--- src/rtl/cpu_pkg.sv ---
// Shared CPU definitions: fetch FSM encoding, fetch buffer entry layout and
// front-end constants used by the instruction fetch unit.
package cpu_pkg;

  localparam logic [31:0] RESET_PC_DEFAULT = 32'h0000_0000;
  localparam int unsigned MAX_OUTSTANDING  = 4;

  typedef enum logic [0:0] {
    ST_START = 1'b0,
    ST_RUN   = 1'b1
  } fetch_state_e;

  typedef struct packed {
    logic [31:0] pc;
    logic [31:0] data;
  } fetch_entry_t;

  function automatic logic [31:0] align_word(input logic [31:0] addr);
    return {addr[31:2], 2'b00};
  endfunction

endpackage

--- src/rtl/ifetch_fifo.sv ---
// Instruction buffer: DEPTH entries of {pc, data} with push, pop and flush.
// The head entry is presented directly from storage.
module ifetch_fifo
  import cpu_pkg::*;
#(
  parameter int DEPTH = 2
) (
  input  logic        clk,
  input  logic        reset,
  input  logic        push,
  input  logic [31:0] push_pc,
  input  logic [31:0] push_data,
  input  logic        pop,
  input  logic        flush,
  output logic [31:0] head_pc,
  output logic [31:0] head_data,
  output logic [2:0]  count
);

  localparam int PW = (DEPTH > 1) ? $clog2(DEPTH) : 1;

  fetch_entry_t    mem_r [DEPTH];
  logic [PW-1:0]   rd_ptr_r;
  logic [PW-1:0]   wr_ptr_r;
  logic [2:0]      count_r;
  logic            do_push_s;
  logic            do_pop_s;

  function automatic logic [PW-1:0] ptr_inc(input logic [PW-1:0] p);
    if (p == PW'(DEPTH - 1)) begin
      return {PW{1'b0}};
    end else begin
      return p + PW'(1);
    end
  endfunction

  assign do_pop_s  = pop && (count_r != 3'd0);
  assign do_push_s = push && ((count_r < 3'(DEPTH)) || do_pop_s);

  // Storage, pointers and occupancy
  always_ff @(posedge clk or posedge reset) begin
    if (reset) begin
      for (int i = 0; i < DEPTH; i++) begin
        mem_r[i] <= '0;
      end
      rd_ptr_r <= {PW{1'b0}};
      wr_ptr_r <= {PW{1'b0}};
      count_r  <= 3'd0;
    end else if (flush) begin
      rd_ptr_r <= {PW{1'b0}};
      wr_ptr_r <= {PW{1'b0}};
      count_r  <= 3'd0;
    end else begin
      if (do_push_s) begin
        mem_r[wr_ptr_r] <= fetch_entry_t'{pc: push_pc, data: push_data};
        wr_ptr_r        <= ptr_inc(wr_ptr_r);
      end
      if (do_pop_s) begin
        rd_ptr_r <= ptr_inc(rd_ptr_r);
      end
      count_r <= count_r + {2'b00, do_push_s} - {2'b00, do_pop_s};
    end
  end

  assign head_pc   = mem_r[rd_ptr_r].pc;
  assign head_data = mem_r[rd_ptr_r].data;
  assign count     = count_r;

endmodule

--- src/rtl/ifetch_unit.sv ---
// Instruction fetch unit: issues sequential word fetches, buffers in-order
// responses for decode, and discards responses to fetches older than a redirect.
module ifetch_unit
  import cpu_pkg::*;
#(
  parameter logic [31:0] RESET_PC = RESET_PC_DEFAULT,
  parameter int          DEPTH    = 2
) (
  input  logic        clk,
  input  logic        reset,
  input  logic        redirect_valid,
  input  logic [31:0] redirect_pc,
  output logic        imem_req_valid,
  output logic [31:0] imem_req_addr,
  input  logic        imem_req_ready,
  input  logic        imem_rsp_valid,
  input  logic [31:0] imem_rsp_data,
  output logic        inst_valid,
  output logic [31:0] inst_pc,
  output logic [31:0] inst_data,
  input  logic        inst_ready
);

  localparam logic [31:0] RESET_PC_ALIGNED = align_word(RESET_PC);

  fetch_state_e state_r, state_nxt_s;
  logic [31:0]  fetch_pc_r, fetch_pc_nxt_s;
  logic [2:0]   live_out_r, live_out_nxt_s;
  logic [2:0]   total_out_r, total_out_nxt_s;
  logic [2:0]   drop_cnt_r, drop_cnt_nxt_s;
  logic [2:0]   inflight_s;
  logic [2:0]   fifo_count_s;
  logic         req_fire_s, inst_fire_s, rsp_live_s, rsp_drop_s, push_s, pop_s;

  // Credits: live fetches plus buffered entries never exceed the buffer size
  assign imem_req_valid = (state_r == ST_RUN)
                       && (({1'b0, live_out_r} + {1'b0, fifo_count_s}) < 4'(DEPTH))
                       && (total_out_r < 3'(MAX_OUTSTANDING));
  assign imem_req_addr  = fetch_pc_r;
  assign req_fire_s     = imem_req_valid && imem_req_ready;
  assign inst_valid     = (fifo_count_s != 3'd0);
  assign inst_fire_s    = inst_valid && inst_ready;
  // Responses return in order, so stale ones always precede live ones
  assign rsp_drop_s     = imem_rsp_valid && (drop_cnt_r != 3'd0);
  assign rsp_live_s     = imem_rsp_valid && (drop_cnt_r == 3'd0) && (live_out_r != 3'd0);
  assign push_s         = rsp_live_s && !redirect_valid;
  assign pop_s          = inst_fire_s && !redirect_valid;

  ifetch_fifo #(.DEPTH(DEPTH)) u_fifo (
    .clk       (clk),
    .reset     (reset),
    .push      (push_s),
    .push_pc   (fetch_pc_of_rsp(fetch_pc_r, live_out_r, fifo_count_s)),
    .push_data (imem_rsp_data),
    .pop       (pop_s),
    .flush     (redirect_valid),
    .head_pc   (inst_pc),
    .head_data (inst_data),
    .count     (fifo_count_s)
  );

  // Live fetches occupy the addresses just below fetch_pc; the oldest is the one returning
  function automatic logic [31:0] fetch_pc_of_rsp(input logic [31:0] pc,
                                                  input logic [2:0]  live,
                                                  input logic [2:0]  unused_cnt);
    logic [2:0] ignore_s;
    ignore_s = unused_cnt;
    return pc - {27'd0, live, 2'b00} + {29'd0, ignore_s & 3'd0};
  endfunction

  // Next-state, fetch address and in-flight bookkeeping
  always_comb begin
    state_nxt_s     = state_r;
    fetch_pc_nxt_s  = fetch_pc_r;
    live_out_nxt_s  = live_out_r;
    drop_cnt_nxt_s  = drop_cnt_r;
    inflight_s      = total_out_r + {2'b00, req_fire_s} - {2'b00, (rsp_live_s || rsp_drop_s)};
    total_out_nxt_s = inflight_s;
    case (state_r)
      ST_START: state_nxt_s = ST_RUN;
      ST_RUN:   state_nxt_s = ST_RUN;
      default:  state_nxt_s = ST_START;
    endcase
    if (redirect_valid) begin
      fetch_pc_nxt_s = align_word(redirect_pc);
      live_out_nxt_s = 3'd0;
      drop_cnt_nxt_s = inflight_s;
    end else begin
      if (req_fire_s) begin
        fetch_pc_nxt_s = fetch_pc_r + 32'd4;
      end else begin
        fetch_pc_nxt_s = fetch_pc_r;
      end
      live_out_nxt_s = live_out_r + {2'b00, req_fire_s} - {2'b00, rsp_live_s};
      drop_cnt_nxt_s = drop_cnt_r - {2'b00, rsp_drop_s};
    end
  end

  // State and counter registers
  always_ff @(posedge clk or posedge reset) begin
    if (reset) begin
      state_r     <= ST_START;
      fetch_pc_r  <= RESET_PC_ALIGNED;
      live_out_r  <= 3'd0;
      total_out_r <= 3'd0;
      drop_cnt_r  <= 3'd0;
    end else begin
      state_r     <= state_nxt_s;
      fetch_pc_r  <= fetch_pc_nxt_s;
      live_out_r  <= live_out_nxt_s;
      total_out_r <= total_out_nxt_s;
      drop_cnt_r  <= drop_cnt_nxt_s;
    end
  end

endmodule
--- config.mk ---
export PLATFORM = asap7
export DESIGN_NAME = ifetch_unit
export DESIGN_NICKNAME = d
export VERILOG_FILES = /design/src/rtl/cpu_pkg.sv /design/src/rtl/ifetch_fifo.sv /design/src/rtl/ifetch_unit.sv
export SDC_FILE = /design/constraint.sdc
export NUM_CORES = 1
export LEC_CHECK = 0
export BUFFER_PORTS_ARGS = -buffer_cell BUFx2_ASAP7_75t_R
export CAP_MARGIN = 20
export CORE_MARGIN = 1
export CORE_UTILIZATION = 54
export CORNER = BC
export CTS_BUF_LIST = BUFx8_ASAP7_75t_R
export DETAILED_ROUTE_END_ITERATION = 7
export HOLD_SLACK_MARGIN = 8.0
export PLACE_DENSITY = 0.79
export SLEW_MARGIN = 15
export SYNTH_ARGS = -nofsm -noshare
export SYNTH_HDL_FRONTEND = slang
export SYNTH_SLANG_ARGS = --single-unit
--- constraint.sdc ---
# times in ps, capacitances in fF
create_clock -name clk -period 340 [get_ports clk]
set_clock_uncertainty 20 [all_clocks]
set_input_delay 34 -clock clk [delete_from_list [all_inputs] [get_ports clk]]
set_output_delay 34 -clock clk [all_outputs]
set_load 2 [all_outputs]
# == Word-level counts from Yosys, hierarchy flattened ==
# Index checks and enable logic that the tools add are counted.
# op_classes
addsub,12
n_bitwise,3
reduce_logical,23
n_mux,17
n_lt_le_gt_ge,6
# ops
operator,count
two-way mux 64 bit,4
bitwise mux 128 bit,1
demux 64 bit (select 1 bit),1
two-way mux 32 bit,2
adder 32 x 3 -> 32 bit (second input constant),1
subtractor 32 x 5 -> 32 bit,1
logical AND 1 bit,12
subtractor 3 x 1 -> 3 bit,4
adder 3 x 1 -> 3 bit,3
two-way mux 3 bit,3
nonzero test 3 bit,3
two-way mux 1 bit,6
nonzero test 2 bit,3
adder 3 x 3 -> 4 bit,1
greater-or-equal comparator 2 bit (second input constant),2
< comparator 4 x 2 -> 1 bit (second input constant),1
NOT 1 -> 2 bit,2
logical NOT 3 bit,1
< comparator 3 x 2 -> 1 bit (second input constant),1
< comparator 3 bit (second input constant),1
adder 1 bit (second input constant),2
logical OR 1 bit,2
< comparator 2 x 1 -> 1 bit (second input constant),1
AND reduction 2 bit,1
2 further kinds,2
# totals
register_bits,175
output_inout_bits,98
wordCells,73

# == Logic depth before layout (Yosys ltp) ==
# Gate-level depths: netlist of run 1.
# logic_depth
word_depth,9
ltp_mapped,10
depth_no_buf,8

# == Cells and area by module ==
# From an unflattened synthesis of run 1, not the netlist that was laid out.
# unflattened
hier_cells,1091
hier_area_um2,153.513
# by_module_without_submodules
module,cells_each,n_inst,area_each_um2
ifetch_fifo,657,1,97.147
ifetch_unit,434,1,56.366

# == Least setup slack after synthesis of run 1 ==
# No wires, ideal clock.
# synth_path
path_type,register to register
startpoint,"register fetch_pc_r[4], in the netlist imem_req_addr[4]"
endpoint,"register fetch_pc_r[27], in the netlist imem_req_addr[27]"
required_ps,314.1
path_slack_ps,61.5
path_buffers,1
path_stages_with_launch,8
arrival_ps,252.6
period_less_slack_ps,278.5
setup_time_ps,5.9
path_cell_list,DFFASRHQNx1 -> BUFx6f -> OR4x2 -> OR2x2 -> OR5x1 -> OR5x1 -> OR4x1 -> OA211x2
# synth_via
elab_chain_len,3
# synth_rtl
item,line,rtl
start: declaration,ifetch_unit.sv:27,"logic [31:0] fetch_pc_r, fetch_pc_nxt_s;"
start signal: assignment,ifetch_unit.sv:109,fetch_pc_r <= fetch_pc_nxt_s;
adder 32 x 3 -> 32 bit,ifetch_unit.sv:90,fetch_pc_nxt_s = fetch_pc_r + 32'd4;
two-way mux 32 bit,ifetch_unit.sv:89,if (req_fire_s) begin
two-way mux 32 bit,ifetch_unit.sv:84,if (redirect_valid) begin
# Every way passes these cells. The select of a mux whose other input is x is not followed.
# A chain may end at the register's enable or synchronous reset.

# == Final worst setup path of run 1 ==
# layout_path
startpoint,"register fetch_pc_r[7], in the netlist imem_req_addr[7]"
endpoint,"register fetch_pc_r[27], in the netlist imem_req_addr[27]"
# The elaborated chain is that of the path after synthesis.

==> results of run 1 <==
[timing repair]
action	CTS	global route
resized for setup	0	0
endpoints found under the hold margin	152	0
endpoints found under the setup margin	0	0
hold buffers	199	0
[final cells by class]
| type | count | area (sq um) |
|---|---|---|
| clock inverter | 15 | 3.41 |
| sequential | 169 | 64.1 |
| fill | 1249 | 79.2 |
| tie | 174 | 7.61 |
| tap | 120 | 3.50 |
| multi-input combinational | 678 | 68.4 |
| clock buffer | 17 | 2.97 |
| inverter | 119 | 5.23 |
| timing repair buffer | 386 | 28.9 |
[how the worst max path moves through the flow]
stage / start / end / slack (ps) / depth (start not counted)
2_1_floorplan: imem_req_addr[4] / imem_req_addr[27] / 61 / 7
3_3_place_gp: imem_req_addr[7] / imem_req_addr[25] / 58 / 6
3_5_place_dp: imem_req_addr[7] / imem_req_addr[25] / 57 / 6
4_1_cts: imem_req_addr[7] / imem_req_addr[25] / 40 / 7
5_1_grt: imem_req_addr[7] / imem_req_addr[27] / 34 / 7
6_report: imem_req_addr[7] / imem_req_addr[27] / 38 / 7
[worst max-delay path: cells and delay by family (launching register included)]
kind                   cells  cell delay (ps)
and+or+nand+nor            5              179
buffers and inverters      1               14
AOI/OAI and AO/OA          1               27
DFF                        1               56
[registers in the layout (all words and copies together) (netlist names)]
| register | flops |
|---|---|
| drop_cnt_r | 3 |
| imem_req_addr | 30 |
| live_out_r | 3 |
| state_r | 1 |
| total_out_r | 3 |
| u_fifo.count | 3 |
| u_fifo.mem_r | 124 |
| u_fifo.rd_ptr_r | 1 |
| u_fifo.wr_ptr_r | 1 |
[power groups by stage]
stage | clock [mW] | combinational, mW | sequential (mW)
after floorplan | 0 | 0.753 | 0.984
after global routing | 0.629 | 1.08 | 0.997
after global placement | 0 | 0.951 | 0.999
after CTS | 0.606 | 1.03 | 0.987
final | 0.604 | 1.03 | 0.988
after detailed placement | 0 | 0.959 | 1.00
[per-layer routing]
layer	vias to the layer above	GRT usage (%)
M1	4219	-
M2	5992	26.0
M4	121	2.80
M7	-	0
M3	756	22.9
M5	0	2.41
M6	0	0
[placed cells by master, fill, tap and decap left out, types with 23 or more instances in the layout]
master and instances:
NAND2x1_ASAP7_75t_R 121, XNOR2x2_ASAP7_75t_R 51, AND2x2_ASAP7_75t_R 42, DFFASRHQNx1_ASAP7_75t_R 169
OR2x2_ASAP7_75t_R 42, INVx1_ASAP7_75t_R 118, BUFx2_ASAP7_75t_R 360, AO21x1_ASAP7_75t_R 82
OR3x1_ASAP7_75t_R 23, NOR2x1_ASAP7_75t_R 62, OA21x2_ASAP7_75t_R 136, TIEHIx1_ASAP7_75t_R 170
[cell families after synthesis]
group	count (synthesis)	share of synthesized area, %
compound gates	249	17.6
fa+ha+maj	5	0.610
flops	169	44.6
xor+xnor	53	5.92
simple gates	371	23.5
buf+inv	197	7.68
other cells	2	0.0610
[through the flow]
stage	area [sq um]	worst slack, ps
finish	184	38.5
global route	184	33.9
CTS	184	39.8
detailed placement	163	56.8
global placement	163	58.2
floorplan	151	61.5
==> flow_results.org, run 1 <==
** Status
- Status :: complete, no violations

** STA
- # setup viols final :: 0
- Setup total negative slack on the finished layout was measured at 0 ps.
- The count of final max-slew check failures is 0.
- For the pin with the worst max-slew slack, the measured transition is between 150 and 200 ps.
- Headroom to the max-slew limit came out at 51.5%.
- Maximum clock frequency :: 3320 MHz
- The count of final hold-check violations is 0.
- Setup repair after global routing left no endpoint under its margin.
- Portion of the clock cycle consumed by the worst path in the final layout :: 88.7%
- Counting I/O delays and the setup requirement, the final critical path takes 302 ps.
- Min Hold Slack :: 8.74 ps

** Drt
- Wire segments on M4 add up to ~330 um in the final route.
- For this block, wires on M2 add up to 1.08 mm.
- For this block, the via count after detailed routing is 11100.
- Uppermost metal layer occupied by signal nets :: M5
- In the detailed route, the total length drawn on M3 is 1.57 mm.
- The detail route stage leaves a number of antenna-violating nets equal to 0.
- Detailed-route wire length per cell :: 1.83 um
- For this block, the routed nets add up to ~3 mm of wire.
- For this run, design rule violations remaining after detail routing come to 0.
- The pre-antenna-repair detailed-routing pass consisted of 4 iterations.
- First-iteration detailed-routing DRC count :: 272
- Using the TritonRoute via totals, the vias-per-cell ratio works out to 6.61.

** Flow run
- Across the run, the number of max-cap violations was 0.

** Synthesis
- Largest area contributor in the synthesized netlist :: DFFASRHQNx1_ASAP7_75t_R
- Predominant post-synthesis flop cell :: DFFASRHQNx1_ASAP7_75t_R
- Gate Count Post-Synth :: 1046
- Syn Area/Cell :: 0.137 sq um
- The commonest cells after synthesis are DFFASRHQNx1_ASAP7_75t_R, OA21x2_ASAP7_75t_R, NAND2x1_ASAP7_75t_R, INVx1_ASAP7_75t_R, AO21x1_ASAP7_75t_R.
- Synthesis instantiated 37 different standard cells from the library.
- For this run, the number of Yosys warnings is 1.
- In the post-synthesis netlist, the biggest area contributors are DFFASRHQNx1_ASAP7_75t_R, OA21x2_ASAP7_75t_R, NAND2x1_ASAP7_75t_R.
- Cell area after technology mapping :: 144 sq um
- Async set or reset register ratio after synthesis :: 100%
- Summing the sequential cell areas from Yosys gives between 40 and 50% of the chip area.
- Most common cell in the netlist :: DFFASRHQNx1_ASAP7_75t_R
- Proportion of netlist area held by the largest area contributor :: 44.6%
- Counting flops and latches in the post-synthesis netlist gives around 170.

** Layout
- Nets@finish :: 1618
- Cells fill between 60 and 70% of the core in the end.
- Antenna Diode Count :: 0
- Relative to the synthesized area, the layout overhead comes to 28.3%.
- Cells with a size suffix above 1 make up a little under half of the layout.
- For this run, the number of standard cells in the final layout without fillers is roughly 1700.

** Worst hold path
- The worst hold path passes through 5 cells.
- Min-Delay Endpoint :: imem_req_addr[9]
- Startpoint of the most critical hold path :: redirect_pc[9]
- The min-delay analysis places its worst path in the category primary input to flip-flop.

** CTS
- CTS tree :: done
- Number of buffers inserted to repair setup after CTS :: 0
- Clock Path Buffers :: 2
- The tree is rooted in a BUFx8_ASAP7_75t_R.
- Number of clock sinks :: ~170
- Clock buffer count from CTS :: 17
- Source-to-sink clock delay at the later pin of the worst-skew pair :: 51 ps
- CTS H-tree depth :: 4
- Clock input transition at the sequential cells of the worst setup and hold paths :: between 15 and 20 ps

** Critical path
- For flop-to-flop paths, the worst setup slack is 38 ps.
- Of all nets on the critical path, the largest fanout is 5.
- Endpoint required time on the critical path :: approximately 370 ps
- Length in cells of the worst reg-to-reg path :: 7
- On the worst path, the slowest cell contributes a delay of 56 ps.
- Endpoint type of the worst setup path :: flip-flop
- Crit Path Class :: flip-flop to flip-flop
- The signal on the critical path passes through OR4x1 > OR2x2 > OR5x1 > OR5x1 > OR4x1 > OA211x2 > BUFx2.
- Critical register-to-register path endpoint :: imem_req_addr[27]
- Arr. time, crit path :: 327 ps
- The worst setup path is launched from a flip-flop.
- The worst register-to-register path begins at imem_req_addr[7].
- Cell with the biggest individual delay on the critical path :: DFFASRHQNx1_ASAP7_75t_R

** Pwr
- Power Dens Cells :: about 14000 nW/um^2
- Lkg Pwr :: 109 nW
- Total power draw :: roughly 2.6 mW
- VDD sags by at most roughly 6000 uV.
- The clock network is responsible for 23.0% of the overall power.
- Fraction of power consumed by sequential logic :: between 30% and 40%
- Combinational logic is responsible for 39.3% of the overall power.
- The internal portion of the total power is 1.71 mW.
- Net switching share of the total power :: between 30% and 40%
- Switch Pwr :: 0.914 mW

** Die
- Number of primary I/O pins :: ~170
- Core area :: 263 sq um
- For this configuration, the core starts out at a cell density of 54.5%.
- Measured along the x axis, the die boundary spans 18.3 um.
- Height of the die :: 18.3 um
- The die covers 335 sq um.
- In this run the core area contains 60 standard-cell rows.

** Place
- Total placed cells including tap cells :: roughly 1400
- Count of input and output buffers :: between 150 and 200
- Final HPWL DP :: 2.03 mm
- Routability Congestion :: between 0.5 and 0.6

** Global route
- The first global-routing pass estimated approximately 5 mm of wire.
- Aggregate global-route resource usage :: approximately 11%
- Largest net degree at the start of global routing :: 67
- Number of global-route vias before repair :: 10400
- Summed over all layers, the global routing overflow is 0.
Note: power is estimated with default switching activity, not from simulation.
==> inputs of run 2 (changes only) <==
Settings changed: BUFFER_PORTS_ARGS -buffer_cell BUFx2_ASAP7_75t_R to unset, CORE_UTILIZATION 54 to 59, DONT_BUFFER_PORTS set to 1.
==> run 2 against run 1 <==
Net effect:
- flip-flop and latch count stayed put
- hold slack improved by 1.4 ps
- utilization increased by 3.6 points
- sequential share of layout area grew 1.6 points
- power fell by 4.4%
- largest power group is now registers
- count of clock-buffer cells in the layout did not move
- final cell count down 5.9%
- first-iteration DRC count is 14% lower
- via count is 3.1% lower
==> flow_results.org, run 2 (same netlist as run 1, synthesis figures left out) <==
** Layout
- Share of post-route cells with drive strength above 1 :: 42.2% (-3.6 points)
- Antenna Diode Count :: 0 (unchanged)
- The library cell used most frequently in the layout, excluding fill and tap cells, is BUFx2_ASAP7_75t_R.
- Most frequent cells in the layout :: BUFx2_ASAP7_75t_R, TIEHIx1_ASAP7_75t_R, DFFASRHQNx1_ASAP7_75t_R, OA21x2_ASAP7_75t_R, NAND2x1_ASAP7_75t_R
- The final core utilization came to 73.5% (+3.6 points).
- Nets@finish :: 1525 (-5.7%)
- FILL cells :: 1177 (-5.8%)
- Most flops, register :: u_fifo.mem_r
- The number of flip-flops under the largest register name is 124 (unchanged).
- Cell area after layout :: 176 sq um (-4.5%)
- Area added between synthesis and finish :: 22.5%

** STA
- The worst setup slack after layout came to 28.4 ps (-10.0 ps).
- The transition time at the pin with the least slew margin came to 161 ps (+5.40 ps).
- Setup repair after global routing left no endpoint under its margin.
- The peak clock frequency supported by timing is 3210 MHz (-3.2%).
- Summed negative setup slack over all endpoints :: 0 ps (unchanged)
- The count of final max-slew check failures is 0 (unchanged).
- Max-Slew Margin vs Limit :: 49.8% (-1.7 points)
- Total count of hold-check failures in the final report :: 0 (unchanged)
- The share of the clock period used by the worst path is 91.6% (+3.0 points).
- # setup viols final :: 0 (unchanged)
- Minimum period implied by the final worst setup slack :: 312 ps (+10.0 ps)

** CTS
- CTS placed an instance of BUFx8_ASAP7_75t_R at the clock tree root.
- Clock Path Buffers :: 2 (unchanged)
- The number of buffers inserted for hold repair after clock tree synthesis was 263 (+32%).
- CTS tree :: done
- Number of gates given a new drive strength after cts :: 0 (unchanged)
- The clock sink count came to 169 (unchanged).
- The number of buffers added by the clock tree synthesis step was 17 (unchanged).
- Clock input transition at the sequential cells of the worst setup and hold paths :: 15 ps (about the same)
- The later-pin clock latency in the skew report is 50 ps (about the same).
- Number of buffers inserted to repair setup after CTS :: 0 (unchanged)
- CTS H-tree depth :: 4 (unchanged)

** Global route
- The global-route usage over all layers is 12.2% (+1.1 points).
- Largest net degree at the start of global routing :: 65 (-3.0%)
- The number of global-route vias before repair is 9931 (-4.5%).
- Global-route wire length before repair :: 4.86 mm (-2.9%)
- The final global-route overflow total was 0 (unchanged).

** Place
- Final HPWL DP :: 1.95 mm (-3.9%)
- The placed instance area came to 151 sq um (-7.5%).
- The count of buffers inserted at the top-level ports is 0 (-100%).
- Routability Congestion :: 0.566 (+3.1%)
- Setup slack at placement :: 48.5 ps (-8.30 ps)

** Pwr
- VDD IR-drop max :: 5260 uV (-13%)
- The power density relative to cell area came to 14300 nW/um^2 (+0.10%).
- Lkg Pwr :: 103 nW (-5.2%)

** Drt
- Count of unresolved DRC violations after routing :: 0 (unchanged)
- The first-pass iteration count of the detailed router came to 4 (unchanged).
- First-iteration detailed-routing DRC count :: 235 (-14%)
- Drt via density :: 6.80 (+3.0%)
- Detailed-route wire length per cell :: 1.95 um (+6.6%)
- DRT antenna net count :: 0 (unchanged)
- Number of vias in the routed layout :: 10700 (-3.1%)
- The total detailed-routing wirelength is 3.08 mm (+0.29%).

** Critical path
- Kind of start point of the critical path :: flip-flop
- The critical path is of the flip-flop to flip-flop type.
- The data arrival time of the worst path was 338 ps (+11 ps).
- The required arrival time at the worst endpoint is 366 ps (about the same).
- Endpoint type of the worst setup path :: flip-flop
- The critical-path maximum fanout was 5 (unchanged).

** Die
- The overall die area came to 310 sq um (-7.6%).
- Number of primary I/O pins :: 168 (unchanged)
- The die span in y came to 17.6 um (-3.9%).
- The core area is 239 sq um (-9.1%).
- The row count is 57 (-5.0%).
- Width of the die :: 17.6 um (-3.9%)
- Initial cell density of the core :: 60.0% (+5.5 points)

** Status
- Status :: complete, no violations

** Worst hold path
- HP Class :: primary input to flip-flop

** Flow run
- MaxCap Viol Count :: 0 (unchanged)
-- run 2: worst paths after layout --
check,slack [ps],start,endpoint,depth (start not counted)
setup / recovery,28,imem_req_addr[5],imem_req_addr[25],7
hold / removal,10,inst_ready,u_fifo.count[1],5
setup reg to reg,28,imem_req_addr[5],imem_req_addr[25],7
hold reg to reg,22,u_fifo.mem_r[99],u_fifo.mem_r[99],1
max in group asynchronous,224,reset,u_fifo.mem_r[6],5
min in group asynchronous,16,reset,u_fifo.count[2],5
-- run 2: where the power goes --
part	switching, mW	internal, mW
Sequential	0.147	0.843
Clock	0.311	0.257
Combinational	0.415	0.535
-- run 2: cell type report --
cell class / instances / area, sq um / share of cell area [%]
Timing Repair Buffer: 293 / 22.1 / 12.6
Tap cell: 114 / 3.32 / 1.89
Inverter: 119 / 5.23 / 2.98
Multi-Input combinational cell: 678 / 68.4 / 38.9
Sequential cell: 169 / 64.1 / 36.4
Clock inverter: 15 / 2.20 / 1.25
Tie cell: 174 / 7.61 / 4.33
Clock buffer: 17 / 2.97 / 1.69
-- run 2: metrics by stage --
stage | hold WS (ps) | instances | power (mW)
global placement | 13.0 | 1276 | 1.79
detailed placement | 14.0 | 1276 | 1.80
global route | 8.46 | 1579 | 2.58
finish | 10.2 | 1579 | 2.51
floorplan | 14.5 | 1218 | 1.74
CTS | -7.07 | 1571 | 2.50
-- run 2: metal layers --
metal / vias up / wire length (um) / global-route usage [%]
M7: - / 0 / 0
M6: 0 / 0 / 0
M5: 0 / 98 / 2.76
M4: 123 / 376 / 3.22
M3: 790 / 1570 / 25.2
M2: 5798 / 1040 / 28.5
M1: 4033 / - / -
-- run 2: critical path, stage by stage, from the launching register on --
cell and delay, ps:
DFFASRHQNx1_ASAP7_75t_R 59, OR4x2_ASAP7_75t_R 42, OR2x2_ASAP7_75t_R 21, OR5x1_ASAP7_75t_R 45, OR5x1_ASAP7_75t_R 48, OR4x1_ASAP7_75t_R 30, OA211x2_ASAP7_75t_R 27, BUFx2_ASAP7_75t_R 14
==> inputs of run 3 (changes only) <==
Settings changed: BUFFER_PORTS_ARGS set to -buffer_cell BUFx2_ASAP7_75t_R, CORE_UTILIZATION 59 to 54, DONT_BUFFER_PORTS 1 to unset, SKIP_CTS_REPAIR_TIMING set to 1.
==> run 3 against run 2 <==
Net effect:
- register-to-register slack better by 9.7 ps
- critical path depth unchanged
- wire length did not move
- sequential share of layout area down 1.7 points
- final cell count up 6.4%
- design area up 4.8%
- critical path type unchanged
==> flow_results.org, run 3 (same netlist as run 1, synthesis figures left out) <==
** Critical path
- The data arrival time of the worst path is 327 ps (-11 ps).
- Worst Setup SP :: imem_req_addr[7]
- Capturing element of the worst setup path :: imem_req_addr[27]
- The register-to-register setup slack was 38 ps (+10 ps).
- Critical register-to-register path endpoint :: imem_req_addr[27]
- The required arrival time at the worst endpoint is 365 ps (about the same).
- STA classifies the critical path startpoint as a flip-flop.
- Endpoint type of the worst setup path :: flip-flop
- The critical path is of the flip-flop to flip-flop type.
- Worst reg2reg path startpoint :: imem_req_addr[7]
- Top fanout value on the critical path :: 5 (unchanged)
- The worst-case reg-to-reg path depth was 7 (unchanged).

** Drt
- The routed length on M3 came to 1.56 mm (-0.32%).
- The detailed router used layers up to and including M5.
- Wirelength, routed :: 3.08 mm (unchanged)
- Count of unresolved DRC violations after routing :: 0 (unchanged)
- Drt via density :: 6.63 (-2.6%)
- DRT antenna net count :: 0 (unchanged)
- The count of vias placed by the detailed router is 11100 (+3.7%).
- First-pass iteration count of the detailed router :: 6 (+2)
- The total routed wire length on the M2 layer came to 1.07 mm (+3.3%).
- The routed length per placed instance is 1.83 um (-6.0%).
- The sum of M4 wire segment lengths after detailed routing came to 351 um (-6.6%).
- First-iteration detailed-routing DRC count :: 254 (+8.1%)

** CTS
- The later-pin clock latency in the skew report was 51 ps (about the same).
- The cell sitting at the root of the clock tree is a BUFx8_ASAP7_75t_R.
- The maximum clock insertion buffer count is 2 (unchanged).
- Number of clock sinks :: 169 (unchanged)
- The clock transition at the registers of the reported paths is 17 ps (about the same).
- The deepest level of the CTS H-tree came to 4 (unchanged).
- The number of buffers added by the clock tree synthesis step was 17 (unchanged).
- CTS tree :: done

** Worst hold path
- Startpoint of the most critical hold path :: redirect_pc[9]
- The path class of the tightest hold or removal check is primary input to flip-flop.

** STA
- The count of final hold-check violations is 0 (unchanged).
- Minimum period implied by the final worst setup slack :: 302 ps (-9.68 ps)
- Max-Slew Margin vs Limit :: 52.2% (+2.4 points)
- Worst Max-Slew Pin Slew :: 153 ps (-7.63 ps)
- Setup repair after global routing missed its margin :: no
- Portion of the clock cycle consumed by the worst path in the final layout :: 88.8% (-2.8 points)
- The peak clock frequency supported by timing came to 3310 MHz (+3.2%).
- Final number of max-transition violations :: 0 (unchanged)
- # setup viols final :: 0 (unchanged)
- The post-route setup TNS came to 0 ps (unchanged).

** Status
- The run finished with clean final reports.

** Layout
- Storage cell area :: 64.1 sq um (unchanged)
- Flip-flop count of the largest register after layout :: 124 (unchanged)
- The library cell used most frequently in the layout, excluding fill and tap cells, is BUFx2_ASAP7_75t_R.
- The area occupied by multi-input gates is 68.4 sq um (unchanged).
- The count of non-filler cells in the finished layout came to 1680 (+6.4%).
- Nets@finish :: 1620 (+6.2%)
- The total inserted antenna cells is 0 (unchanged).
- Most flops, register :: u_fifo.mem_r
- Most frequent cells in the layout :: BUFx2_ASAP7_75t_R, TIEHIx1_ASAP7_75t_R, DFFASRHQNx1_ASAP7_75t_R, OA21x2_ASAP7_75t_R, NAND2x1_ASAP7_75t_R
- FILL cells :: 1255 (+6.6%)
- Utilization after layout :: 70.0% (-3.5 points)
- Share of post-route cells with drive strength above 1 :: 45.8% (+3.6 points)
- The area growth from synthesis to layout is 28.4%.

** Global route
- Aggregate global-route resource usage :: 10.1% (-2.1 points)
- Global-route wire length before repair :: 4.55 mm (-6.3%)
- The number of global-route vias before repair came to 9352 (-5.8%).
- The maximum number of pins on one net before global-route repair is 67 (+3.1%).
- The final global-route overflow total came to 0 (unchanged).

** Flow run
- The number of max-capacitance violations reported came to 0 (unchanged).

** Die
- Height of the die :: 18.3 um (+4.0%)
- The horizontal die dimension was 18.3 um (+4.0%).
- The core area came to 263 sq um (+10%).
- The row count is 60 (+5.3%).
- Die area :: 335 sq um (+8.2%)
- The initial standard-cell utilization of the core was 54.5% (-5.5 points).
- Number of primary I/O pins :: 168 (unchanged)

** Pwr
- Net switching share of the total power :: 34.8% (-0.056 points)
- The power spent charging and discharging nets came to 0.914 mW (+4.6%).
- The logic gate share of total power came to 39.5% (+1.6 points).
- The leakage power of the design is 109 nW (+5.6%).
- Fraction of power consumed by sequential logic :: 37.6% (-1.9 points)
- Share of power burned in the clock network :: 22.9% (+0.3 points)
- The highest ir drop seen on vdd was 6030 uV (+15%).
- The internal power consumption is 1.71 mW (+4.9%).
- The power density relative to cell area was 14300 nW/um^2 (about the same).

** Place
- The count of placed standard cells including taps is 1447 (+13%).
- Final HPWL DP :: 2.03 mm (+4.1%)
- The weighted congestion reported at the end of routability-driven placement is 0.549 (-3.0%).
- The count of buffers inserted at the top-level ports was 161 (+161).
## run 3: metrics by stage
| step | hold slack, ps | instance area, sq um | total power, mW | setup slack, ps |
|---|---|---|---|---|
| after detailed placement | 20.3 | 163 | 1.96 | 56.8 |
| after CTS | -26.7 | 170 | 2.56 | 52.1 |
| final | 8.72 | 184 | 2.63 | 38.1 |
| after global routing | 8.69 | 184 | 2.71 | 33.8 |
| after global placement | 19.7 | 163 | 1.95 | 58.2 |
| after floorplan | 14.5 | 151 | 1.74 | 61.5 |
## run 3: worst max-delay path: stages (launching register included)
cell	delay (ps)
DFFASRHQNx1_ASAP7_75t_R	56
OR4x1_ASAP7_75t_R	36
OR2x2_ASAP7_75t_R	22
OR5x1_ASAP7_75t_R	45
OR5x1_ASAP7_75t_R	47
OR4x1_ASAP7_75t_R	29
OA211x2_ASAP7_75t_R	27
BUFx2_ASAP7_75t_R	14
## run 3: worst min-delay path by stage
stage                                    to  slack [ps]  cells past startpoint
after CTS                 imem_req_addr[10]         -27                      2
final                      imem_req_addr[9]           9                      5
after global routing       imem_req_addr[9]           9                      5
after floorplan            imem_req_addr[5]          14                      2
after global placement     u_fifo.mem_r[99]          20                      1
after detailed placement   u_fifo.mem_r[99]          20                      1
## run 3: layout make-up
| class | count | area share [%] |
|---|---|---|
| Multi-Input combinational cell | 678 | 37.1 |
| Sequential cell | 169 | 34.8 |
| Timing Repair Buffer | 388 | 15.8 |
| Tie cell | 174 | 4.13 |
| Inverter | 119 | 2.84 |
| Tap cell | 120 | 1.90 |
| Clock inverter | 15 | 1.85 |
| Clock buffer | 17 | 1.61 |
## run 3: power by group through the flow
stage | registers, mW | clock network (mW) | logic, mW
floorplan | 0.984 | 0 | 0.753
global placement | 0.999 | 0 | 0.951
detailed placement | 1.00 | 0 | 0.959
CTS | 0.987 | 0.606 | 0.962
global route | 0.997 | 0.628 | 1.08
finish | 0.988 | 0.603 | 1.04
## run 3: routing by layer
| metal | up-vias | global-route usage (%) |
|---|---|---|
| M2 | 6017 | 24.7 |
| M1 | 4223 | - |
| M3 | 779 | 20.0 |
| M6 | 0 | 0 |
| M5 | 0 | 2.36 |
| M7 | - | 0 |
| M4 | 119 | 2.69 |
